[src/rtl/mem_arbiter.sv]
// Memory arbiter: shares one async SRAM port and a UART between instruction fetch
// and data accesses, one transaction at a time, data side having priority.
package mem_arbiter_pkg;
  typedef enum logic [2:0] {
    MEM_W_STORE = 3'd0,
    MEM_B_STORE = 3'd1,
    MEM_W_LOAD  = 3'd2,
    MEM_B_LOAD  = 3'd3,
    MEM_NONE    = 3'd4
  } mem_op_e;
endpackage

module mem_arbiter
  import mem_arbiter_pkg::*;
#(
  parameter int unsigned ACCESS_CYCLES = 2
) (
  input  logic        clk,
  input  logic        rst,
  input  logic        if_req,
  input  logic [31:0] if_addr,
  output logic [31:0] if_rdata,
  output logic        if_ready,
  input  mem_op_e     dm_op,
  input  logic [31:0] dm_addr,
  input  logic [31:0] dm_wdata,
  output logic [31:0] dm_rdata,
  output logic        dm_ready,
  output logic        stall,
  output logic        ram_ce_n,
  output logic        ram_oe_n,
  output logic        ram_we_n,
  output logic [3:0]  ram_be_n,
  output logic [19:0] ram_addr,
  output logic [31:0] ram_dout,
  output logic        ram_dout_en,
  input  logic [31:0] ram_din,
  output logic        uart_tx_start,
  output logic [7:0]  uart_tx_data,
  input  logic        uart_tx_busy,
  input  logic        uart_rx_valid,
  input  logic [7:0]  uart_rx_data,
  output logic        uart_rx_ack
);

  localparam int unsigned CNT_W = $clog2(ACCESS_CYCLES);
  localparam logic [CNT_W-1:0] CNT_LAST = CNT_W'(ACCESS_CYCLES - 2);

  typedef enum logic [1:0] {S_IDLE, S_SETUP, S_ACCESS, S_DONE} state_e;
  typedef enum logic [1:0] {K_SRAM, K_UART_DATA, K_UART_STAT, K_UNMAP} kind_e;

  function automatic kind_e decode(input logic [31:0] a);
    if (a[31:22] == 10'h200)      return K_SRAM;
    else if (a == 32'hBFD0_03F8)  return K_UART_DATA;
    else if (a == 32'hBFD0_03FC)  return K_UART_STAT;
    else                          return K_UNMAP;
  endfunction

  state_e            state_q, state_d;
  logic [CNT_W-1:0]  cnt_q, cnt_d;
  kind_e             kind_q, kind_d;
  logic              is_if_q, is_if_d;
  logic              store_q, store_d;
  logic              byte_q, byte_d;
  logic [1:0]        lane_q, lane_d;
  logic              ce_n_q, ce_n_d, oe_n_q, oe_n_d, we_n_q, we_n_d;
  logic [3:0]        be_n_q, be_n_d;
  logic [19:0]       addr_q, addr_d;
  logic [31:0]       dout_q, dout_d;
  logic              dout_en_q, dout_en_d;
  logic [31:0]       rdata_q, rdata_d;
  logic              dm_ready_q, dm_ready_d, if_ready_q, if_ready_d;
  logic              tx_start_q, tx_start_d;
  logic [7:0]        tx_data_q, tx_data_d;
  logic              rx_ack_q, rx_ack_d;

  logic              g_valid, g_if, g_store, g_byte;
  logic [31:0]       g_addr;
  kind_e             g_kind;
  logic [7:0]        lane_byte;

  assign lane_byte = ram_din[{lane_q, 3'b000} +: 8];

  assign stall = (if_req & ~if_ready_q) | ((dm_op != MEM_NONE) & ~dm_ready_q);

  assign if_rdata      = rdata_q;
  assign dm_rdata      = rdata_q;
  assign if_ready      = if_ready_q;
  assign dm_ready      = dm_ready_q;
  assign ram_ce_n      = ce_n_q;
  assign ram_oe_n      = oe_n_q;
  assign ram_we_n      = we_n_q;
  assign ram_be_n      = be_n_q;
  assign ram_addr      = addr_q;
  assign ram_dout      = dout_q;
  assign ram_dout_en   = dout_en_q;
  assign uart_tx_start = tx_start_q;
  assign uart_tx_data  = tx_data_q;
  assign uart_rx_ack   = rx_ack_q;

  // State and registered outputs
  always_ff @(posedge clk) begin
    if (rst) begin
      state_q    <= S_IDLE;
      cnt_q      <= '0;
      kind_q     <= K_UNMAP;
      is_if_q    <= 1'b0;
      store_q    <= 1'b0;
      byte_q     <= 1'b0;
      lane_q     <= 2'b00;
      ce_n_q     <= 1'b1;
      oe_n_q     <= 1'b1;
      we_n_q     <= 1'b1;
      be_n_q     <= 4'hF;
      addr_q     <= '0;
      dout_q     <= '0;
      dout_en_q  <= 1'b0;
      rdata_q    <= '0;
      dm_ready_q <= 1'b0;
      if_ready_q <= 1'b0;
      tx_start_q <= 1'b0;
      tx_data_q  <= '0;
      rx_ack_q   <= 1'b0;
    end else begin
      state_q    <= state_d;
      cnt_q      <= cnt_d;
      kind_q     <= kind_d;
      is_if_q    <= is_if_d;
      store_q    <= store_d;
      byte_q     <= byte_d;
      lane_q     <= lane_d;
      ce_n_q     <= ce_n_d;
      oe_n_q     <= oe_n_d;
      we_n_q     <= we_n_d;
      be_n_q     <= be_n_d;
      addr_q     <= addr_d;
      dout_q     <= dout_d;
      dout_en_q  <= dout_en_d;
      rdata_q    <= rdata_d;
      dm_ready_q <= dm_ready_d;
      if_ready_q <= if_ready_d;
      tx_start_q <= tx_start_d;
      tx_data_q  <= tx_data_d;
      rx_ack_q   <= rx_ack_d;
    end
  end

  // Arbitration, next state and next outputs
  always_comb begin
    state_d    = state_q;
    cnt_d      = cnt_q;
    kind_d     = kind_q;
    is_if_d    = is_if_q;
    store_d    = store_q;
    byte_d     = byte_q;
    lane_d     = lane_q;
    ce_n_d     = 1'b1;
    oe_n_d     = 1'b1;
    we_n_d     = 1'b1;
    be_n_d     = be_n_q;
    addr_d     = addr_q;
    dout_d     = dout_q;
    dout_en_d  = 1'b0;
    rdata_d    = rdata_q;
    dm_ready_d = 1'b0;
    if_ready_d = 1'b0;
    tx_start_d = 1'b0;
    tx_data_d  = tx_data_q;
    rx_ack_d   = 1'b0;

    g_valid = 1'b0;
    g_if    = 1'b0;
    g_store = 1'b0;
    g_byte  = 1'b0;
    g_addr  = dm_addr;
    g_kind  = K_UNMAP;

    // A UART store blocked on a busy transmitter holds the port rather than yielding to fetch
    if (dm_op != MEM_NONE) begin
      g_addr  = dm_addr;
      g_kind  = decode(dm_addr);
      g_store = (dm_op == MEM_W_STORE) || (dm_op == MEM_B_STORE);
      g_byte  = (dm_op == MEM_B_STORE) || (dm_op == MEM_B_LOAD);
      g_valid = !((g_kind == K_UART_DATA) && g_store && uart_tx_busy);
    end else if (if_req) begin
      g_if    = 1'b1;
      g_addr  = if_addr;
      g_kind  = (decode(if_addr) == K_SRAM) ? K_SRAM : K_UNMAP;
      g_valid = 1'b1;
    end

    case (state_q)
      S_IDLE: begin
        if (g_valid) begin
          kind_d  = g_kind;
          is_if_d = g_if;
          store_d = g_store;
          byte_d  = g_byte;
          lane_d  = g_addr[1:0];
          case (g_kind)
            K_SRAM: begin
              state_d = S_SETUP;
              ce_n_d  = 1'b0;
              oe_n_d  = g_store;
              addr_d  = g_addr[21:2];
              be_n_d  = g_byte ? ~(4'b0001 << g_addr[1:0]) : 4'b0000;
              dout_d  = g_byte ? {4{dm_wdata[7:0]}} : dm_wdata;
            end
            K_UART_DATA: begin
              if (g_store) begin
                state_d    = S_SETUP;
                tx_start_d = 1'b1;
                tx_data_d  = dm_wdata[7:0];
              end else begin
                state_d    = S_DONE;
                dm_ready_d = 1'b1;
                rdata_d    = uart_rx_valid ? {24'b0, uart_rx_data} : 32'b0;
                rx_ack_d   = uart_rx_valid;
              end
            end
            K_UART_STAT: begin
              state_d    = S_DONE;
              dm_ready_d = 1'b1;
              if (!g_store) rdata_d = {30'b0, uart_rx_valid, ~uart_tx_busy};
            end
            default: begin
              state_d    = S_DONE;
              dm_ready_d = ~g_if;
              if_ready_d = g_if;
              if (!g_store) rdata_d = '0;
            end
          endcase
        end
      end
      S_SETUP: begin
        if (kind_q == K_SRAM) begin
          state_d   = S_ACCESS;
          cnt_d     = '0;
          ce_n_d    = 1'b0;
          oe_n_d    = store_q;
          we_n_d    = ~store_q;
          dout_en_d = store_q;
        end else begin
          state_d    = S_DONE;
          dm_ready_d = 1'b1;
        end
      end
      S_ACCESS: begin
        if (cnt_q == CNT_LAST) begin
          state_d    = S_DONE;
          dm_ready_d = ~is_if_q;
          if_ready_d = is_if_q;
          if (!store_q) rdata_d = byte_q ? {{24{lane_byte[7]}}, lane_byte} : ram_din;
        end else begin
          cnt_d     = cnt_q + 1'b1;
          ce_n_d    = 1'b0;
          oe_n_d    = store_q;
          we_n_d    = ~store_q;
          dout_en_d = store_q;
        end
      end
      S_DONE:  state_d = S_IDLE;
      default: state_d = S_IDLE;
    endcase
  end

endmodule

[config.mk]
export PLATFORM = asap7
export DESIGN_NAME = mem_arbiter
export DESIGN_NICKNAME = d
export VERILOG_FILES = /design/src/rtl/mem_arbiter.sv
export SDC_FILE = /design/constraint.sdc
export NUM_CORES = 1
export LEC_CHECK = 0
export ABC_AREA = 1
export ABC_CLOCK_PERIOD_IN_PS = 486
export BUFFER_PORTS_ARGS = -buffer_cell BUFx2_ASAP7_75t_R
export CAP_MARGIN = 15
export CORE_MARGIN = 1.2
export CORE_UTILIZATION = 30
export CORNER = TC
export DETAILED_ROUTE_END_ITERATION = 8
export GPL_ROUTABILITY_DRIVEN = 0
export SLEW_MARGIN = 20
export SYNTH_ARGS = -nofsm -noshare
export SYNTH_HDL_FRONTEND = slang
export SYNTH_SLANG_ARGS = --single-unit
[constraint.sdc]
# times in ps, capacitances in fF
create_clock -name clk -period 486 [get_ports clk]
set_clock_uncertainty 20 [all_clocks]
set_input_delay 24.3 -clock clk [delete_from_list [all_inputs] [get_ports clk]]
set_output_delay 24.3 -clock clk [all_outputs]
set_load 2 [all_outputs]
==> metrics.txt <==
# TYPE chip_impl_metric gauge
chip_impl_metric{name="fmax",unit="GHz"} 2.47
chip_impl_metric{name="total_count_of_max_transition_violations_in_the_final_report",unit=""} 0
chip_impl_metric{name="final_period_minus_worst_setup_slack",unit="ps"} 406
chip_impl_metric{name="area_growth_syn_to_layout",unit="%"} 44.4
chip_impl_metric{name="row_count",unit=""} 69
chip_impl_metric{name="path_depth",unit=""} 11
chip_impl_metric{name="min_period_over_period",unit="%"} 83.4
chip_impl_info{name="reg2reg_from",value="state_q[0]"} 1
chip_impl_metric{name="grt_max_degree",unit=""} 57
chip_impl_metric{name="cts.sink_count",unit=""} 113
chip_impl_metric{name="layout_cell_share_with_drive_strength_beyond_1",unit="%"} 55.0
chip_impl_info{name="most_frequent_standard_cell_in_the_layout_excluding_fill_and_tap_cells",value="BUFx2_ASAP7_75t_R"} 1
chip_impl_info{name="holdCritPathClass",value="in2reg"} 1
chip_impl_metric{name="synth-simple-area-share",unit="%"} 19.1
chip_impl_metric{name="coreArea",unit="µm²"} 351
chip_impl_metric{name="timing.critical_path.buf_inv",unit=""} 5
chip_impl_metric{name="detailedRoute.firstPassIterationCount",unit=""} 4
chip_impl_metric{name="synthesis.area_per_instance",unit="µm²"} 0.115
chip_impl_info{name="layout_common_cells",value="BUFx2_ASAP7_75t_R (596), INVx1_ASAP7_75t_R (172), AOI21x1_ASAP7_75t_R (119)"} 1
chip_impl_metric{name="finalHoldViolCount",unit=""} 0
chip_impl_metric{name="complex_gate_fraction_of_the_synthesized_area",unit="%"} 34.8
chip_impl_info{name="cpMaxStageDelayCell",value="DFFHQNx1_ASAP7_75t_R"} 1
chip_impl_metric{name="die-height",unit="µm"} 21.3
chip_impl_metric{name="grt_use_total",unit="%"} 8.30
chip_impl_metric{name="synth-seq-area-share",unit="%"} 30.8
chip_impl_metric{name="postLayoutCoreUtil",unit="%"} 44.0
chip_impl_metric{name="netlist_area",unit="µm²"} 107
chip_impl_info{name="run_status",value="complete, no violations"} 1
chip_impl_info{name="endpoint_kind",value="register"} 1
chip_impl_metric{name="reg2reg_setup_slack",unit="ps"} 80
chip_impl_info{name="start_kind",value="register"} 1
chip_impl_info{name="unrepaired_setup_endpoints_after_global_routing",value="no"} 1
chip_impl_metric{name="number_of_clock_buffers_inserted_by_tritoncts",unit=""} 17
chip_impl_metric{name="insertedDiodeCount",unit=""} 0
chip_impl_metric{name="fin_setup_tns",unit="ps"} 0
chip_impl_metric{name="die_area",unit="µm²"} 453
chip_impl_info{name="main_combinational_cell_family_by_area_after_synthesis",value="compound AO/OA/AOI/OAI gates"} 1
chip_impl_metric{name="syn_nets",unit=""} 1071
chip_impl_metric{name="vias_per_cell",unit=""} 6.13
chip_impl_metric{name="ys.warnings.count",unit=""} 1
chip_impl_metric{name="synth.distinct_cells",unit=""} 32
chip_impl_metric{name="tightest_slew",unit="ps"} 222
chip_impl_metric{name="power-per-cell-area",unit="nW/µm²"} 6060
chip_impl_metric{name="arrival",unit="ps"} 451
chip_impl_metric{name="post_synthesis_share_of_cell_area_spent_on_full_adders_half_adders_and_majority_gates",unit="%"} 0
chip_impl_metric{name="critical_path_required",unit="ps"} 531
chip_impl_metric{name="die_w",unit="µm"} 21.3
chip_impl_metric{name="fin_nets",unit=""} 1610
chip_impl_info{name="critical_path.startpoint",value="state_q[0]"} 1
chip_impl_metric{name="drc",unit=""} 0
chip_impl_metric{name="cpPeakStageDelay",unit="ps"} 69
chip_impl_metric{name="worst_supply_voltage_drop_on_vdd",unit="mV"} 2.43
chip_impl_metric{name="remaining_max_slew_budget_at_the_tightest_pin",unit="%"} 30.6
chip_impl_info{name="worstSetupPathType",value="reg2reg"} 1
chip_impl_metric{name="post_synthesis_share_of_cell_area_spent_on_xor_and_xnor_gates",unit="%"} 0
chip_impl_metric{name="clk_pin_slew_worst_paths",unit="ps"} 15
chip_impl_metric{name="cts.path.max_buffers",unit=""} 2
chip_impl_info{name="tritoncts",value="done"} 1
chip_impl_metric{name="cts.htree.levels",unit=""} 4
chip_impl_metric{name="worst_r2r_path_depth",unit=""} 11
chip_impl_metric{name="setup_viol",unit=""} 0
chip_impl_metric{name="detailedPlacementHpwl",unit="µm"} 2230
chip_impl_metric{name="synth-seq-cells",unit=""} 113
chip_impl_metric{name="io_buffer_count",unit=""} 280
chip_impl_metric{name="worst-path-max-fanout",unit=""} 31
chip_impl_info{name="list_of_cells_traversed_by_the_critical_path",value="INVx1 > NOR2x1 > BUFx3 > INVx1 > AND3x1 > AOI21x1 > OAI21x1 > BUFx2 > NAND2x2 > BUFx2 > AOI21x1"} 1
chip_impl_info{name="critical_path_endpoint",value="dm_rdata[0]"} 1
chip_impl_metric{name="regArea",unit="µm²"} 33.0
chip_impl_info{name="synth_ff_type",value="DFFHQNx1_ASAP7_75t_R"} 1
chip_impl_metric{name="filler_cell_count",unit=""} 1739
chip_impl_info{name="ctsRootBufferMaster",value="BUFx4_ASAP7_75t_R"} 1
chip_impl_metric{name="synth_async_sr_flop_share",unit="%"} 0
chip_impl_metric{name="leakage",unit="nW"} 149
chip_impl_metric{name="overflow",unit=""} 0
chip_impl_metric{name="grt_first_pass_wirelength",unit="µm"} 4820
chip_impl_metric{name="route.final.wire_length",unit="µm"} 3190
chip_impl_metric{name="wire_per_inst",unit="µm"} 1.97
chip_impl_info{name="r2r_end",value="dm_rdata[0]"} 1
chip_impl_info{name="path_delay_family",value="buffers and inverters"} 1
chip_impl_metric{name="multi_input_area",unit="µm²"} 57.7
chip_impl_metric{name="synthesis.instances",unit=""} 927
chip_impl_metric{name="clk-insertion-delay-late",unit="ps"} 84
chip_impl_metric{name="dr_iter_0_viols",unit=""} 143
chip_impl_metric{name="drv.max_cap_violation_count",unit=""} 0
chip_impl_metric{name="route.antenna.remaining_nets",unit=""} 0
chip_impl_metric{name="grt_pass1_vias",unit=""} 9455
chip_impl_metric{name="power",unit="µW"} 937
chip_impl_metric{name="initial_core_util",unit="%"} 30.5
chip_impl_metric{name="io_pins",unit=""} 281
chip_impl_metric{name="detailroute.via_count",unit=""} 9911
-- report_power, final --
part,internal (mW),switching (mW)
Clock,0.299,0.127
Combinational,0.105,0.114
Sequential,0.288,0.00416
Total,0.692,0.244
-- routing by layer --
metal	wire length [µm]	up-vias	part of all wire, %	track usage (%)
M1	-	4003	-	-
M3	1460	635	46	15.9
M7	0	-	0	0
M5	139	6	4.4	2.86
M6	0	6	0	0
M4	401	146	13	4.43
M2	1190	5115	37	17.6
-- area by class of cell --
type	instances	share of cell area, %
repair buffers	611	29.1
inverters	179	5.13
clock buffers	32	4.52
flip-flops and latches	113	21.3
multi-input cells	544	37.3
well taps	138	2.60
-- worst register-to-register path: cells and delay by family, from the launching register on --
| kind | cells | stage delay, ps |
|---|---|---|
| buffers and inverters | 5 | 190 |
| AOI/OAI and AO/OA | 3 | 35 |
| and+or+nand+nor | 3 | 72 |
| DFF | 1 | 69 |
-- registers in the layout (all words and copies together) (netlist names), 2 cells and up --
name	flops
dm_rdata	32
ram_dout	32
ram_addr	20
uart_tx_data	8
ram_be_n	4
kind_q	2
lane_q	2
state_q	2
-- cell families (layout without fill, tap and decap cells) --
group | Yosys count | in the layout
compound gates | 352 | 352
buf+inv | 270 | 822
simple gates | 192 | 192
flops | 113 | 113
-- per-stage QoR --
step	std cells	area (µm²)	worst slack, ps	hold slack, ps
CTS	1564	151	80.3	-20.0
finish	1617	155	80.5	3.45
detailed placement	1270	125	95.8	31.6
global route	1617	155	63.6	-0.174
floorplan	927	107	170	9.01
global placement	1270	125	98.0	30.7
-- cells in the mapped netlist, drive strengths merged, types with 3 or more instances --
cell	count	area share (%)
INV	179	7.4
AOI21	119	13
DFFHQN	113	31
AO21	107	8.8
BUF	91	7.9
NAND2	68	7.7
OA21	64	6.1
OAI21	52	5.7
AND2	44	3.9
NOR2	39	3.7
AND3	33	2.7
AO22	7	0.86
NOR3	3	0.57
-- worst min-delay path by stage --
| stage | startpoint | to | slack (ps) | depth (start not counted) |
|---|---|---|---|---|
| detailed placement | kind_q[0] | kind_q[0] | 32 | 1 |
| CTS | ram_din[31] | dm_rdata[31] | -20 | 5 |
| finish | ram_din[24] | dm_rdata[24] | 3 | 6 |
| global route | if_addr[12] | ram_addr[10] | -0.2 | 7 |
| global placement | kind_q[0] | kind_q[0] | 31 | 1 |
| floorplan | dm_wdata[0] | uart_tx_data[0] | 9 | 2 |
-- what timing repair did --
item | in CTS | in global routing
endpoints found under the hold margin | 111 | 36
setup buffers | 0 | 0
hold buffers | 262 | 53
resized for setup | 0 | 0
Power figures use the tool's default switching activity.
